**src/rtl/uart_tx_ser_if.sv**
```systemverilog
// Word handshake between a producer and the uart_tx_ser transmitter.
// The master drives the data word and valid; the transmitter answers with ready.
interface uart_tx_ser_if #(
    parameter int DATA_WIDTH = 8
);
    logic [DATA_WIDTH-1:0] data_i;
    logic                  valid_i;
    logic                  ready_o;

    modport master (output data_i, output valid_i, input ready_o);
    modport slave  (input data_i, input valid_i, output ready_o);
endinterface

```
**src/rtl/uart_tx_ser.sv**
```systemverilog
// UART transmitter: start bit, DATA_WIDTH data bits LSB first, optional even parity, stop bit.
// Optional parity bit is compiled in when UART_TX_PARITY_EN is defined.
module uart_tx_ser #(
    parameter int DATA_WIDTH = 8
) (
    input  logic          clk_i,
    input  logic          rst_ni,
    input  logic          br_i,
    uart_tx_ser_if.slave  bus,
    output logic          start_o,
    output logic          tx_o,
    output logic          busy_o,
    output logic          done_o
);

    localparam int CNT_W = (DATA_WIDTH > 1) ? $clog2(DATA_WIDTH) : 1;
    localparam logic [CNT_W-1:0] LAST_BIT = CNT_W'(DATA_WIDTH - 1);

`ifdef UART_TX_PARITY_EN
    typedef enum logic [2:0] {
        idle_st, start_br_st, start_st, data_st, parity_st, stop_st
    } state_t;
`else
    typedef enum logic [2:0] {
        idle_st, start_br_st, start_st, data_st, stop_st
    } state_t;
`endif

    state_t                state_q, state_d;
    logic [DATA_WIDTH-1:0] hold_q;
    logic                  hold_full_q;
    logic [DATA_WIDTH-1:0] shift_q, shift_d;
    logic [CNT_W-1:0]      cnt_q, cnt_d;
    logic                  tx_q, tx_d;
    logic                  load;
    logic                  accept;
`ifdef UART_TX_PARITY_EN
    logic                  parity_q;
`endif

    assign accept      = bus.valid_i & ~hold_full_q;
    assign bus.ready_o = ~hold_full_q;
    // Shift register and counter are (re)loaded on every entry to start_br_st.
    assign load        = (state_d == start_br_st);

    always_ff @(posedge clk_i or negedge rst_ni) begin
        if (!rst_ni) begin
            state_q     <= idle_st;
            hold_q      <= '0;
            hold_full_q <= 1'b0;
            shift_q     <= '0;
            cnt_q       <= '0;
            tx_q        <= 1'b1;
        end else begin
            state_q <= state_d;
            shift_q <= shift_d;
            cnt_q   <= cnt_d;
            tx_q    <= tx_d;
            if (load) begin
                hold_full_q <= 1'b0;
            end else if (accept) begin
                hold_q      <= bus.data_i;
                hold_full_q <= 1'b1;
            end
        end
    end

`ifdef UART_TX_PARITY_EN
    always_ff @(posedge clk_i or negedge rst_ni) begin
        if (!rst_ni) begin
            parity_q <= 1'b0;
        end else if (load) begin
            parity_q <= ^hold_q;
        end
    end
`endif

    always_comb begin
        state_d = state_q;
        shift_d = shift_q;
        cnt_d   = cnt_q;
        case (state_q)
            idle_st: begin
                if (hold_full_q) state_d = start_br_st;
            end
            start_br_st: begin
                state_d = start_st;
            end
            start_st: begin
                if (br_i) state_d = data_st;
            end
            data_st: begin
                if (br_i) begin
                    shift_d = shift_q >> 1;
                    cnt_d   = cnt_q + 1'b1;
                    if (cnt_q == LAST_BIT) begin
`ifdef UART_TX_PARITY_EN
                        state_d = parity_st;
`else
                        state_d = stop_st;
`endif
                    end
                end
            end
`ifdef UART_TX_PARITY_EN
            parity_st: begin
                if (br_i) state_d = stop_st;
            end
`endif
            stop_st: begin
                if (br_i) state_d = hold_full_q ? start_br_st : idle_st;
            end
            default: begin
                state_d = idle_st;
            end
        endcase
        if (load) begin
            shift_d = hold_q;
            cnt_d   = '0;
        end
    end

    // The line level is registered from the upcoming state so tx_o changes with the state.
    always_comb begin
        tx_d = 1'b1;
        case (state_d)
            start_st:  tx_d = 1'b0;
            data_st:   tx_d = shift_d[0];
`ifdef UART_TX_PARITY_EN
            parity_st: tx_d = parity_q;
`endif
            default:   tx_d = 1'b1;
        endcase
    end

    assign tx_o    = tx_q;
    assign start_o = (state_q == start_br_st);
    assign busy_o  = (state_q != idle_st);
    assign done_o  = (state_q == stop_st) & br_i;

endmodule

```
**src/flat_wrapper.sv**
```systemverilog
// flat-port wrapper written by rule: the top's interface ports become plain ports
module uart_tx_ser_flat 
#(
    parameter int DATA_WIDTH = 8
)
  (clk_i, rst_ni, br_i, start_o, tx_o, busy_o, done_o, bus_data_i, bus_valid_i, bus_ready_o);
  uart_tx_ser_if #(.DATA_WIDTH(DATA_WIDTH)) bus_i ();
  input  logic clk_i;
  input  logic rst_ni;
  input  logic br_i;
  output logic start_o;
  output logic tx_o;
  output logic busy_o;
  output logic done_o;
  input wire logic [$bits(bus_i.data_i)-1:0] bus_data_i;
  input wire logic [$bits(bus_i.valid_i)-1:0] bus_valid_i;
  output wire logic [$bits(bus_i.ready_o)-1:0] bus_ready_o;
  assign bus_i.data_i = bus_data_i;
  assign bus_i.valid_i = bus_valid_i;
  assign bus_ready_o = bus_i.ready_o;
  uart_tx_ser #(.DATA_WIDTH(DATA_WIDTH)) u_core (.clk_i(clk_i), .rst_ni(rst_ni), .br_i(br_i), .bus(bus_i), .start_o(start_o), .tx_o(tx_o), .busy_o(busy_o), .done_o(done_o));
endmodule
```
**config.mk**
```make
export PLATFORM = asap7
export DESIGN_NAME = uart_tx_ser_flat
export DESIGN_NICKNAME = d
export VERILOG_FILES = /design/src/rtl/uart_tx_ser_if.sv /design/src/rtl/uart_tx_ser.sv /design/src/flat_wrapper.sv
export SDC_FILE = /design/constraint.sdc
export NUM_CORES = 1
export LEC_CHECK = 0
export BUFFER_PORTS_ARGS = -buffer_cell BUFx2_ASAP7_75t_R
export CORE_MARGIN = 1
export CORE_UTILIZATION = 56
export CORNER = TC
export CTS_CLUSTER_DIAMETER = 5
export DETAILED_ROUTE_END_ITERATION = 8
export GPL_ROUTABILITY_DRIVEN = 0
export PLACE_DENSITY_LB_ADDON = 0.12
export SETUP_SLACK_MARGIN = 10.0
export SYNTH_ARGS = -nofsm -noshare
export SYNTH_HDL_FRONTEND = slang
export SYNTH_SLANG_ARGS = --single-unit
```
**constraint.sdc**
```tcl
# times in ps, capacitances in fF
create_clock -name clk_i -period 290 [get_ports clk_i]
set_input_delay 0 -clock clk_i [delete_from_list [all_inputs] [get_ports clk_i]]
set_output_delay 0 -clock clk_i [all_outputs]
set_load 1 [all_outputs]
```
==> impl.org, run 1 <==
** Outcome
- The run finished with clean final reports.

** STA
- RSZ-0062 raised after global routing :: false
- Post-route clock period utilization :: 91.0%
- Subtracting the final worst setup slack from the clock period gives 264 ps.
- Worst setup skew after layout :: 4.37 ps
- Setup violations remaining at the end of the flow were counted as 0.
- Number of hold violations in the final report :: 0
- The worst pin sits at a relative slew slack of 55.0%.
- Highest attainable clock frequency :: 3.79 GHz
- The count of final max-slew check failures came to 0.
- Summed negative setup slack over all endpoints :: 0 ps
- Slew of the pin with the lowest slew margin :: 144 ps

** Synth
- DFFASRHQNx1_ASAP7_75t_R takes more of the synthesized area than any other cell.
- Post-synthesis register bit count :: 24
- Number of warning messages in the yosys log :: 1
- Asr flop ratio synth :: 100%
- Yosys attributes the largest share of cell area to DFFASRHQNx1_ASAP7_75t_R, OAI21x1_ASAP7_75t_R, NAND2x1_ASAP7_75t_R, OA21x2_ASAP7_75t_R, OA22x2_ASAP7_75t_R.
- Average footprint of a synthesized cell :: 0.167 sq um
- The commonest cells after synthesis are DFFASRHQNx1_ASAP7_75t_R, NAND2x1_ASAP7_75t_R, OAI21x1_ASAP7_75t_R.
- The most used flip-flop cell after synthesis is DFFASRHQNx1_ASAP7_75t_R.
- The synthesized design devotes to its leading area cell type 54.5% of total area.
- The cell area that synthesis handed to floorplanning was 16.7 sq um.
- DFFASRHQNx1_ASAP7_75t_R is the most common cell in the netlist.
- For this run, the register share of the synthesized area comes to 54.5%.
- Gate count of the mapped netlist :: 100
- The number of different library cells used by synthesis comes to 24.

** Pwr
- Worst vdd ir :: 9830 uV
- Power per unit of standard cell area :: 19200 nW/um^2
- In this run the static leakage power is 14.3 nW.

** Route
- Detailed routing placed a total of 24 um of wire on M4.
- Wirelength, routed :: 288 um
- Number of nets with antenna violations after routing :: 0
- The detailed router put a total of 91 um of wire on M2.
- For this run, design rule violations remaining after detail routing come to 0.
- Using the TritonRoute via totals, the vias-per-cell ratio works out to 5.89.
- M3 wire len :: 159 um
- Number of DRC markers after the initial detailed-route iteration :: 5
- Total number of vias :: 1201
- The pre-antenna-repair detailed-routing pass consisted of 2 iterations.
- Post-detailed-route wirelength per cell :: 1.41 um

** Global route
- Number of global-route vias before repair :: 1194
- The first global-routing pass estimated 497 um of wire.
- Global-route usage over all layers :: 6.68%
- Entering global routing, the biggest net connects 25 pins.
- Residual overflow from global routing :: 0

** Placed design
- Count of buffers from port buffering :: 16
- The HPWL after detailed placement is 199 um.
- Summing all placed instances gives a cell area of 19.4 sq um.

** Final layout
- Cells fill 78.4% of the core in the end.
- Summing all non-filler instances in the final layout gives an area of 21.7 sq um.
- Area occupied by registers :: 9.10 sq um
- Signed area change from the synthesized netlist to the final layout :: 30.1%
- Fraction of layout cells with a size suffix above 1 :: 45.2%
- Fin nets :: 180
- Antenna Diode Count :: 0
- The filler cells instantiated in the layout total 128.
- Multi-input combinational cell area :: 6.59 sq um

** Clocking
- Clock-pin slew on the worst setup and hold paths :: 38 ps
- CTS tree :: built
- The number of clock buffers added by TritonCTS is 3.
- Clock tree synthesis selected as its root buffer the cell BUFx2_ASAP7_75t_R.
- Number of buffers added for setup after CTS :: 0
- Counting along the longest clock path gives a buffer depth of 2.
- Clock latency at the later pin of the worst-skew pair :: 48 ps
- Number of sinks handled by clock tree synthesis :: 24
- Count of H-tree levels built during CTS :: 1

** Setup path
- On the worst path, the slowest cell contributes a delay of 93 ps.
- STA classifies the critical path startpoint as a register.
- The worst register-to-register path has a setup slack of 26 ps.
- Traced cell by cell, the critical path runs through INVx2 -> OR4x1 -> OA22x2 -> OAI21x1.
- The slowest stage of the critical path belongs to the cell DFFASRHQNx1_ASAP7_75t_R.
- The most critical setup path has its startpoint at u_core.state_q[2].
- STA puts the critical path data required time at 319 ps.
- Reg-to-reg critical path startpoint :: u_core.state_q[2]
- Critical path class :: reg -> reg
- Endpoint class of the critical path :: register
- Worst Path Max Fanout :: 12
- CP arrival :: 293 ps

** Floorplan
- The floorplan step defined a core boundary enclosing 27.7 sq um.
- In this run the count of I/O pins placed on the die edge is 17.
- Die boundary width :: 7.46 um
- For this configuration, the core starts out at a cell density of 60.3%.
- The die covers 55.6 sq um.
- Number of core rows :: 19
- Floorplan die height :: 7.46 um

** Hold path
- HP Class :: in -> reg
- Worst min-delay path startpoint :: br_i

** Job
- Max-Cap Viols :: 0
[per-stage QoR]
stage	cells	worst slack, ps	hold slack [ps]	total power [W]
6_report	204	26.1	0.615	0.000417
5_1_grt	204	16.9	0.271	0.000432
4_1_cts	198	20.7	0.525	0.000413
3_5_place_dp	173	25.5	20.0	0.000373
3_3_place_gp	173	30.8	19.5	0.000369
2_1_floorplan	123	63.1	-26.7	0.000356
[placed cells by master (no fill, tap or decap)]
cell                      n
INVx1_ASAP7_75t_R         7
TIEHIx1_ASAP7_75t_R      24
BUFx3_ASAP7_75t_R         1
INVx2_ASAP7_75t_R         1
AND3x1_ASAP7_75t_R        2
AOI21x1_ASAP7_75t_R       1
NAND2x1_ASAP7_75t_R      10
OAI21x1_ASAP7_75t_R      11
XNOR2x2_ASAP7_75t_R       1
AO21x1_ASAP7_75t_R        1
OR3x1_ASAP7_75t_R         3
AO21x2_ASAP7_75t_R        2
NOR2x1_ASAP7_75t_R        2
AND5x1_ASAP7_75t_R        1
OA21x2_ASAP7_75t_R        9
OA211x2_ASAP7_75t_R       2
OR2x2_ASAP7_75t_R         2
NAND2x2_ASAP7_75t_R       1
OA22x2_ASAP7_75t_R        6
OR4x1_ASAP7_75t_R         2
DFFASRHQNx1_ASAP7_75t_R  24
AND2x2_ASAP7_75t_R        2
AND3x2_ASAP7_75t_R        1
AND4x1_ASAP7_75t_R        3
BUFx2_ASAP7_75t_R        47
[critical path: cells and delay by family (launching register included)]
kind                   cells  cell delay [ps]
buffers and inverters      1               15
AND/OR/NAND/NOR            1               79
AO/OA/AOI/OAI              2               55
flip-flops                 1               93
[cell families after synthesis]
family                 Yosys count  synth area share, %
flip-flops                      24                 54.5
XOR/XNOR                         1                0.961
AND/OR/NAND/NOR                 29                 15.9
AO/OA/AOI/OAI                   32                 22.3
buffers and inverters           13                 6.11
other                            1                0.262
[final cells by class]
class | count | area share, %
repair buffers | 45 | 15.2
tie cells | 24 | 4.83
multi-input cells | 62 | 30.3
well taps | 38 | 5.10
inverters | 8 | 1.68
flip-flops and latches | 24 | 41.9
clock buffers | 3 | 1.01
[flip-flops by register name, summed over array words and instances, names as in the netlist]
register            cells
u_core.tx_o             1
u_core.state_q          3
u_core.hold_full_q      1
u_core.shift_q          8
u_core.hold_q           8
u_core.cnt_q            3
[power breakdown]
group          internal, W  switching [W]
clock network    0.0000109      0.0000272
logic            0.0000973      0.0000804
registers         0.000161      0.0000395
[path summary, 6_finish.rpt]
kind | to | cells after the start
max reg2reg | u_core.shift_q[5] | 4
min | u_core.state_q[2] | 4
max in group asynchronous | u_core.tx_o | 4
min in group asynchronous | u_core.hold_q[3] | 4
max | u_core.shift_q[5] | 4
min reg2reg | u_core.shift_q[7] | 1
[layer usage]
layer	vias to the layer above	GRT usage [%]	part of all wire (%)
M1	453	-	-
M2	668	12.8	32
M3	65	15.5	55
M4	15	1.74	8.3
M5	0	2.22	4.2
M6	0	0	0
M7	-	0	0
[timing repair]
item / in CTS / in global routing
endpoints found under the hold margin: 34 / 6
hold buffers: 22 / 6
setup endpoints to repair: 0 / 3
resized for setup: 0 / 1
(Power assumes the default switching activity.)
==> inputs of run 2 (changes only) <==
Clock period 290 ps to 260 ps, I/O delays scaled along.
==> run 2 against run 1 <==
Compared with the run above: register-to-register slack barely moved; clock skew is 1.5 ps higher; final area rose by 3.4%; die area unchanged; non-clock buffer count up 8; global-route usage rose by 0.12 points; wire length up 1.0%; flip-flop and latch count unchanged; critical path type unchanged; largest power group is now combinational logic; highest routed layer unchanged.
==> impl.org, run 2 (synthesis gave the netlist of run 1 again) <==
** Outcome
- Result of the run :: complete, no violations

** Pwr
- Worst vdd ir :: 12500 uV (+27%)
- Power per unit of standard cell area :: 22100 nW/um^2 (+15%)
- Lkg Pwr :: 15.6 nW (+9.0%)

** STA
- The clock tree skew after final layout is 5.88 ps (+1.51 ps).
- The setup TNS after final layout came to 0 ps (unchanged).
- The slew of the pin with the lowest slew margin came to 105 ps (-39.5 ps).
- The minimum period implied by the final worst setup slack came to 235 ps (-28.6 ps).
- Number of pins exceeding their max-slew limit in the final report :: 0 (unchanged)
- Number of hold violations in the final report :: 0 (unchanged)
- The count of endpoints failing setup in the final report is 0 (unchanged).
- Post-route clock period utilization :: 90.5% (-0.49 points)
- The headroom to the max-slew limit came to 67.3% (+12 points).
- The achievable clock frequency was 4.25 GHz (+12%).
- RSZ-0062 raised after global routing :: false

** Floorplan
- The total die area came to 55.6 sq um (unchanged).
- Number of top-level design ports :: 17 (unchanged)
- The die span in x came to 7.46 um (unchanged).
- Starting utilization of the core area :: 60.3% (unchanged)
- Floorplan die height :: 7.46 um (unchanged)
- Number of core rows :: 19 (unchanged)
- Core area :: 27.7 sq um (unchanged)

** Setup path
- Total buffers and inverters traversed by the critical path :: 1 (unchanged)
- Endpoint required time on the critical path :: 297 ps (-22 ps)
- The endpoint identified for the worst register-to-register timing path is u_core.shift_q[0].
- The worst setup path is of the reg -> reg kind.
- On the critical path the largest part of the delay comes from simple AND/OR/NAND/NOR gates.
- Launch point of the worst path :: u_core.state_q[0]
- Crit. path cell count :: 5 (+1)
- Cell chain of the critical path :: NAND2x1 -> OR3x2 -> BUFx3 -> NOR2x1 -> AO21x1
- The worst setup path is launched from a register.
- CP arrival :: 272 ps (-21 ps)
- The most critical setup path has its endpoint at u_core.shift_q[0].
- Worst Path Max Fanout :: 12 (unchanged)
- Critical Path Max Stage Delay :: 85 ps (-8 ps)
- Register-to-register setup slack :: 25 ps (about the same)
- Cell with the largest stage delay on the worst path :: DFFASRHQNx1_ASAP7_75t_R
- STA classifies the critical path endpoint as a register.
- Reg-to-reg critical path startpoint :: u_core.state_q[0]
- R2R depth :: 5 (+1)

** Clocking
- TritonCTS built the clock tree.
- Number of sinks handled by clock tree synthesis :: 24 (unchanged)
- The clock slew seen by the registers of the worst setup and hold paths was 42 ps (+4 ps).
- Count of H-tree levels built during CTS :: 1 (unchanged)
- The maximum clock path buffer count came to 2 (unchanged).
- CTS placed an instance of BUFx2_ASAP7_75t_R at the clock tree root.
- The number of setup buffers added after CTS came to 0 (unchanged).
- TritonCTS buffer count :: 3 (unchanged)
- Clock latency at the later pin of the worst-skew pair :: 50 ps (about the same)

** Global route
- Global-route wire length before repair :: 499 um (+0.40%)
- The maximum number of pins on one net before global-route repair was 25 (unchanged).
- Number of global-route vias before repair :: 1192 (-0.17%)
- Global-route usage over all layers :: 6.80% (+0.12 points)
- Residual overflow from global routing :: 0 (unchanged)

** Final layout
- Most frequent cells in the layout :: BUFx2_ASAP7_75t_R, DFFASRHQNx1_ASAP7_75t_R, TIEHIx1_ASAP7_75t_R
- Registers with the most flip-flops :: u_core.hold_q x8, u_core.shift_q x8
- Fin nets :: 188 (+4.4%)
- Fraction of layout cells with a size suffix above 1 :: 48.0% (+2.8 points)
- Non-filler instance count after layout :: 213 (+4.4%)
- Antenna Diode Count :: 0 (unchanged)
- Filler instances :: 130 (+1.6%)
- Signed area change from the synthesized netlist to the final layout :: 34.5%
- The library cell used most frequently in the layout, excluding fill and tap cells, is BUFx2_ASAP7_75t_R.

** Route
- Wire length on M2 :: 96 um (+5.5%)
- The number of routed nets with antenna violations is 0 (unchanged).
- M3 wire len :: 165 um (+3.8%)
- The total wire length came to 291 um (+1.0%).
- DR DRC count :: 0 (unchanged)
- The number of DRC markers in iteration 0 came to 25 (+20).
- The routed wire length on M4 came to 20 um (-17%).
- The routed via count is 1209 (+0.67%).
- The length of the first detailed-routing pass in iterations came to 2 (unchanged).
- Mean number of vias per cell :: 5.68 (-3.6%)
- Post-detailed-route wirelength per cell :: 1.37 um (-3.2%)

** Placed design
- The count of buffers inserted at the top-level ports was 16 (unchanged).
- Placed instance count :: 177 (+2.3%)
- Post-DP HPWL :: 196 um (-1.2%)

** Job
- Max-Cap Viols :: 0 (unchanged)

** Hold path
- In this run the worst hold path is classified as in -> async.
## run 2: cell types whose count changed in the layout (fill, tap and decap cells not counted), sizes merged
cell,delta
BUF,+8
INV,+1
## run 2: worst min path at each step
stage,from,end,slack (ps),cells past startpoint
5_1_grt,rst_ni,u_core.hold_q[3],6,4
3_3_place_gp,rst_ni,u_core.hold_q[2],20,1
3_5_place_dp,rst_ni,u_core.hold_q[2],20,1
4_1_cts,rst_ni,u_core.hold_q[2],4,4
2_1_floorplan,rst_ni,u_core.tx_o,-27,0
6_report,rst_ni,u_core.hold_q[2],4,4
## run 2: through the flow
stage	setup slack (ps)	utilization [%]	power [W]	area (sq um)	hold WS (ps)
6_report	24.7	81.1	0.000496	22.5	4.40
5_1_grt	17.3	81.1	0.000514	22.5	6.36
4_1_cts	25.6	81.1	0.000495	22.5	4.48
3_5_place_dp	4.84	71.5	0.000424	19.8	20.3
3_3_place_gp	12.4	71.5	0.000420	19.8	19.9
2_1_floorplan	33.1	-	0.000397	17.7	-26.7
## run 2: what timing repair did
| action | in CTS | in global routing |
|---|---|---|
| endpoints found under the setup margin | 6 | 0 |
| hold buffers | 32 | 0 |
| gates resized for setup | 1 | 0 |
| endpoints found under the hold margin | 34 | 0 |
## run 2: tightest hold or removal path, stage by stage
cell               delay (ps)
BUFx2_ASAP7_75t_R          14
BUFx2_ASAP7_75t_R          16
BUFx2_ASAP7_75t_R          16
BUFx2_ASAP7_75t_R          51
## run 2: power by group
part / total (W) / leakage (nW) / internal [W] / switching [W]
Sequential: 0.000225 / 4.25 / 0.000180 / 0.0000447
Clock: 0.0000462 / 0.281 / 0.0000136 / 0.0000325
Combinational: 0.000226 / 11.1 / 0.000130 / 0.0000951
## run 2: layout make-up
| class | count | area (sq um) | share of cell area (%) |
|---|---|---|---|
| clock inverter | 1 | 0.0729 | 0.325 |
| sequential | 24 | 9.10 | 40.5 |
| clock buffer | 3 | 0.219 | 0.974 |
| tap | 38 | 1.11 | 4.94 |
| inverter | 8 | 0.365 | 1.62 |
| multi-input combinational | 62 | 6.55 | 29.2 |
| timing repair buffer | 53 | 3.99 | 17.8 |
| tie | 24 | 1.05 | 4.68 |
## run 2: metal layers
metal	global-route usage, %	part of all wire, %	up-vias
M2	12.9	33	667
M4	1.96	6.9	10
M6	0	0	0
M5	2.22	3.1	0
M7	0	0	-
M3	15.8	57	62
M1	-	-	470
==> inputs of run 3 (changes only) <==
Settings changed: CORE_UTILIZATION 56 to 55, MAX_ROUTING_LAYER set to M5.
==> run 3 against run 2 <==
Compared with the run above: register-to-register slack worse by 13 ps; count of clock-buffer cells in the layout unchanged; via count down 5.4%; first-iteration DRC count up 24%; largest cell class unchanged; largest power group is now registers; clock power down 9.7%; die area up 1.3%; power down 5.4%.
==> impl.org, run 3 (synthesis gave the netlist of run 1 again) <==
** Global route
- Residual overflow from global routing :: 0 (unchanged)
- The via count of the first global-routing pass came to 1132 (-5.0%).
- Global-route wire length before repair :: 482 um (-3.4%)
- Global-route usage over all layers :: 8.45% (+1.7 points)
- Maximum number of pins on one net before global-route repair :: 25 (unchanged)

** Floorplan
- The number of placement rows was 20 (+1).
- Starting utilization of the core area :: 56.7% (-3.6 points)
- DIE AREA :: 56.4 sq um (+1.3%)
- The number of placed I/O pins was 17 (unchanged).
- The placeable core region is 29.5 sq um (+6.3%).
- The y dimension of the die was 7.51 um (+0.67%).
- The die span in x was 7.51 um (+0.67%).

** STA
- The final clock period utilization by the worst path came to 95.4% (+4.9 points).
- Number of pins exceeding their max-slew limit in the final report :: 0 (unchanged)
- Setup repair after global routing could not meet its margin everywhere.
- Slew of the pin with the lowest slew margin :: 103 ps (-1.74 ps)
- Setup violation total in the final timing report :: 0 (unchanged)
- Highest attainable clock frequency :: 4.03 GHz (-5.1%)
- The setup TNS after final layout is 0 ps (unchanged).
- The headroom to the max-slew limit was 67.8% (+0.54 points).
- The minimum setup slack in the final design was 12.0 ps (-12.7 ps).
- The clock tree skew after final layout is 4.68 ps (-1.20 ps).
- The minimum period implied by the final worst setup slack was 248 ps (+12.7 ps).
- Number of hold violations in the final report :: 0 (unchanged)

** Placed design
- The worst-case setup slack after placement was -0.266 ps (-5.10 ps).
- The number of placed cells counting well taps came to 177 (unchanged).
- Count of buffers from port buffering :: 16 (unchanged)
- Post-DP HPWL :: 188 um (-4.2%)

** Job
- The reported max-cap violation count is 0 (unchanged).

** Clocking
- CTS tree :: built
- Clock-pin slew on the worst setup and hold paths :: 36 ps (-6 ps)
- The CTS sink count is 24 (unchanged).
- Count of H-tree levels built during CTS :: 1 (unchanged)
- The tree is rooted in a BUFx2_ASAP7_75t_R.
- The latest clock arrival within the worst-skew pair came to 48 ps (-2 ps).
- TritonCTS buffer count :: 3 (unchanged)
- Clock Path Buffers :: 2 (unchanged)

** Setup path
- CP arrival :: 283 ps (+11 ps)
- The signal on the critical path passes through NAND2x1 -> OR3x1 -> BUFx3 -> NOR2x1 -> AO21x1.
- The number of buffers and inverters on the critical path was 1 (unchanged).
- The critical path is of the reg -> reg type.
- The largest stage delay on the critical path came to 85 ps (about the same).
- Worst Path Max Fanout :: 11 (-1)
- Endpoint required time on the critical path :: 295 ps (about the same)
- Endpoint class of the critical path :: register
- STA classifies the critical path startpoint as a register.
- The kind of cell with the highest combined delay along the critical path is simple AND/OR/NAND/NOR gates.
- For this design, the slowest cell found on the critical path is DFFASRHQNx1_ASAP7_75t_R.

** Pwr
- Overall power after layout :: 0.000469 W (-5.4%)
- The maximum vdd drop is 11500 uV (-7.9%).
- The power density over the cells is 21200 nW/um^2 (-4.1%).
- Lkg Pwr :: 15.0 nW (-3.6%)

** Route
- The number of routed nets with antenna violations came to 0 (unchanged).
- Post-detailed-route wirelength per cell :: 1.33 um (-2.4%)
- Number of DRC markers after the initial detailed-route iteration :: 31 (+24%)
- The DRC violation count after routing came to 0 (unchanged).
- Wirelength, routed :: 280 um (-3.8%)
- Length of the first detailed-routing pass in iterations :: 4 (+2)
- The routed via count is 1144 (-5.4%).
- The via-per-instance ratio came to 5.45 (-4.0%).

** Final layout
- The number of nets in the final layout was 184 (-2.1%).
- Multi-input combinational cell area :: 6.60 sq um (+0.89%)
- Non-filler instance count after layout :: 210 (-1.4%)
- The top cell types in the final layout, fill and taps aside, are BUFx2_ASAP7_75t_R, DFFASRHQNx1_ASAP7_75t_R, TIEHIx1_ASAP7_75t_R.
- The fraction of final layout cells with drive strength greater than 1 was 47.1% (-0.94 points).
- Signed area change from the synthesized netlist to the final layout :: 32.7%
- Filler instances :: 159 (+22%)
- Most frequent standard cell in the layout excluding fill and tap cells :: BUFx2_ASAP7_75t_R
- The area occupied by registers is 9.10 sq um (unchanged).
- The core utilization of the finished layout was 75.2% (-5.9 points).
- Antenna Diode Count :: 0 (unchanged)
- Registers with the most flip-flops :: u_core.hold_q x8, u_core.shift_q x8

** Outcome
- Result of the run :: complete, no violations

** Hold path
- The worst hold path belongs to the class in -> reg.
-- run 3: cell types whose count changed in the layout (fill, tap and decap cells not counted), sizes merged --
| cell | before | now |
|---|---|---|
| BUF | 56 | 52 |
| INV | 9 | 8 |
-- run 3: path summary, 6_finish.rpt --
path / from / to / slack [ps] / cells past startpoint
min: br_i / u_core.state_q[2] / 2 / 4
max: u_core.state_q[0] / u_core.shift_q[0] / 12 / 5
min reg2reg: u_core.shift_q[4] / u_core.shift_q[4] / 54 / 1
max in group asynchronous: rst_ni / u_core.tx_o / 200 / 4
max reg2reg: u_core.state_q[0] / u_core.shift_q[0] / 12 / 5
min in group asynchronous: rst_ni / u_core.state_q[0] / 6 / 4
-- run 3: layout make-up --
class	count	area share (%)
sequential	24	41.1
multi-input combinational	62	29.8
timing repair buffer	49	16.5
tap	40	5.27
tie	24	4.74
inverter	8	1.65
clock buffer	3	0.987
-- run 3: worst register-to-register path, delay by kind of cell, from the launching register on --
family,cells,stage delay [ps]
flops,1,85
simple gates,3,96
compound gates,1,17
buf+inv,1,38
-- run 3: report_power, final --
group / switching (W) / internal [W] / leakage [nW]
sequential: 0.0000446 / 0.000180 / 4.25
combinational: 0.0000890 / 0.000114 / 10.6
clock: 0.0000296 / 0.0000121 / 0.205
total: 0.000163 / 0.000306 / 15.0
-- run 3: timing repair --
item                       4_1_cts  5_1_grt
hold buffers                    22        6
setup endpoints to repair        7       11
setup buffers                    1        1
gates resized for setup          1        1
hold endpoints to repair        34        6
-- run 3: metal layers --
metal  global-route usage (%)  part of all wire, %  vias up  wire length, um
M5                       2.37                  3.6        0               10
M6                          -                    0        0                0
M3                       13.4                   54       46              150
M7                          -                    0        -                0
M4                       1.89                  6.8       13               19
M2                       13.9                   36      624              100
M1                          -                    -      461                -
-- run 3: metrics by stage --
stage          cell area, sq um  hold WS (ps)
2_1_floorplan              17.7         -26.7
5_1_grt                    22.1         0.568
3_5_place_dp               19.6          19.6
4_1_cts                    21.6         0.392
3_3_place_gp               19.6          19.7
6_report                   22.1          1.96
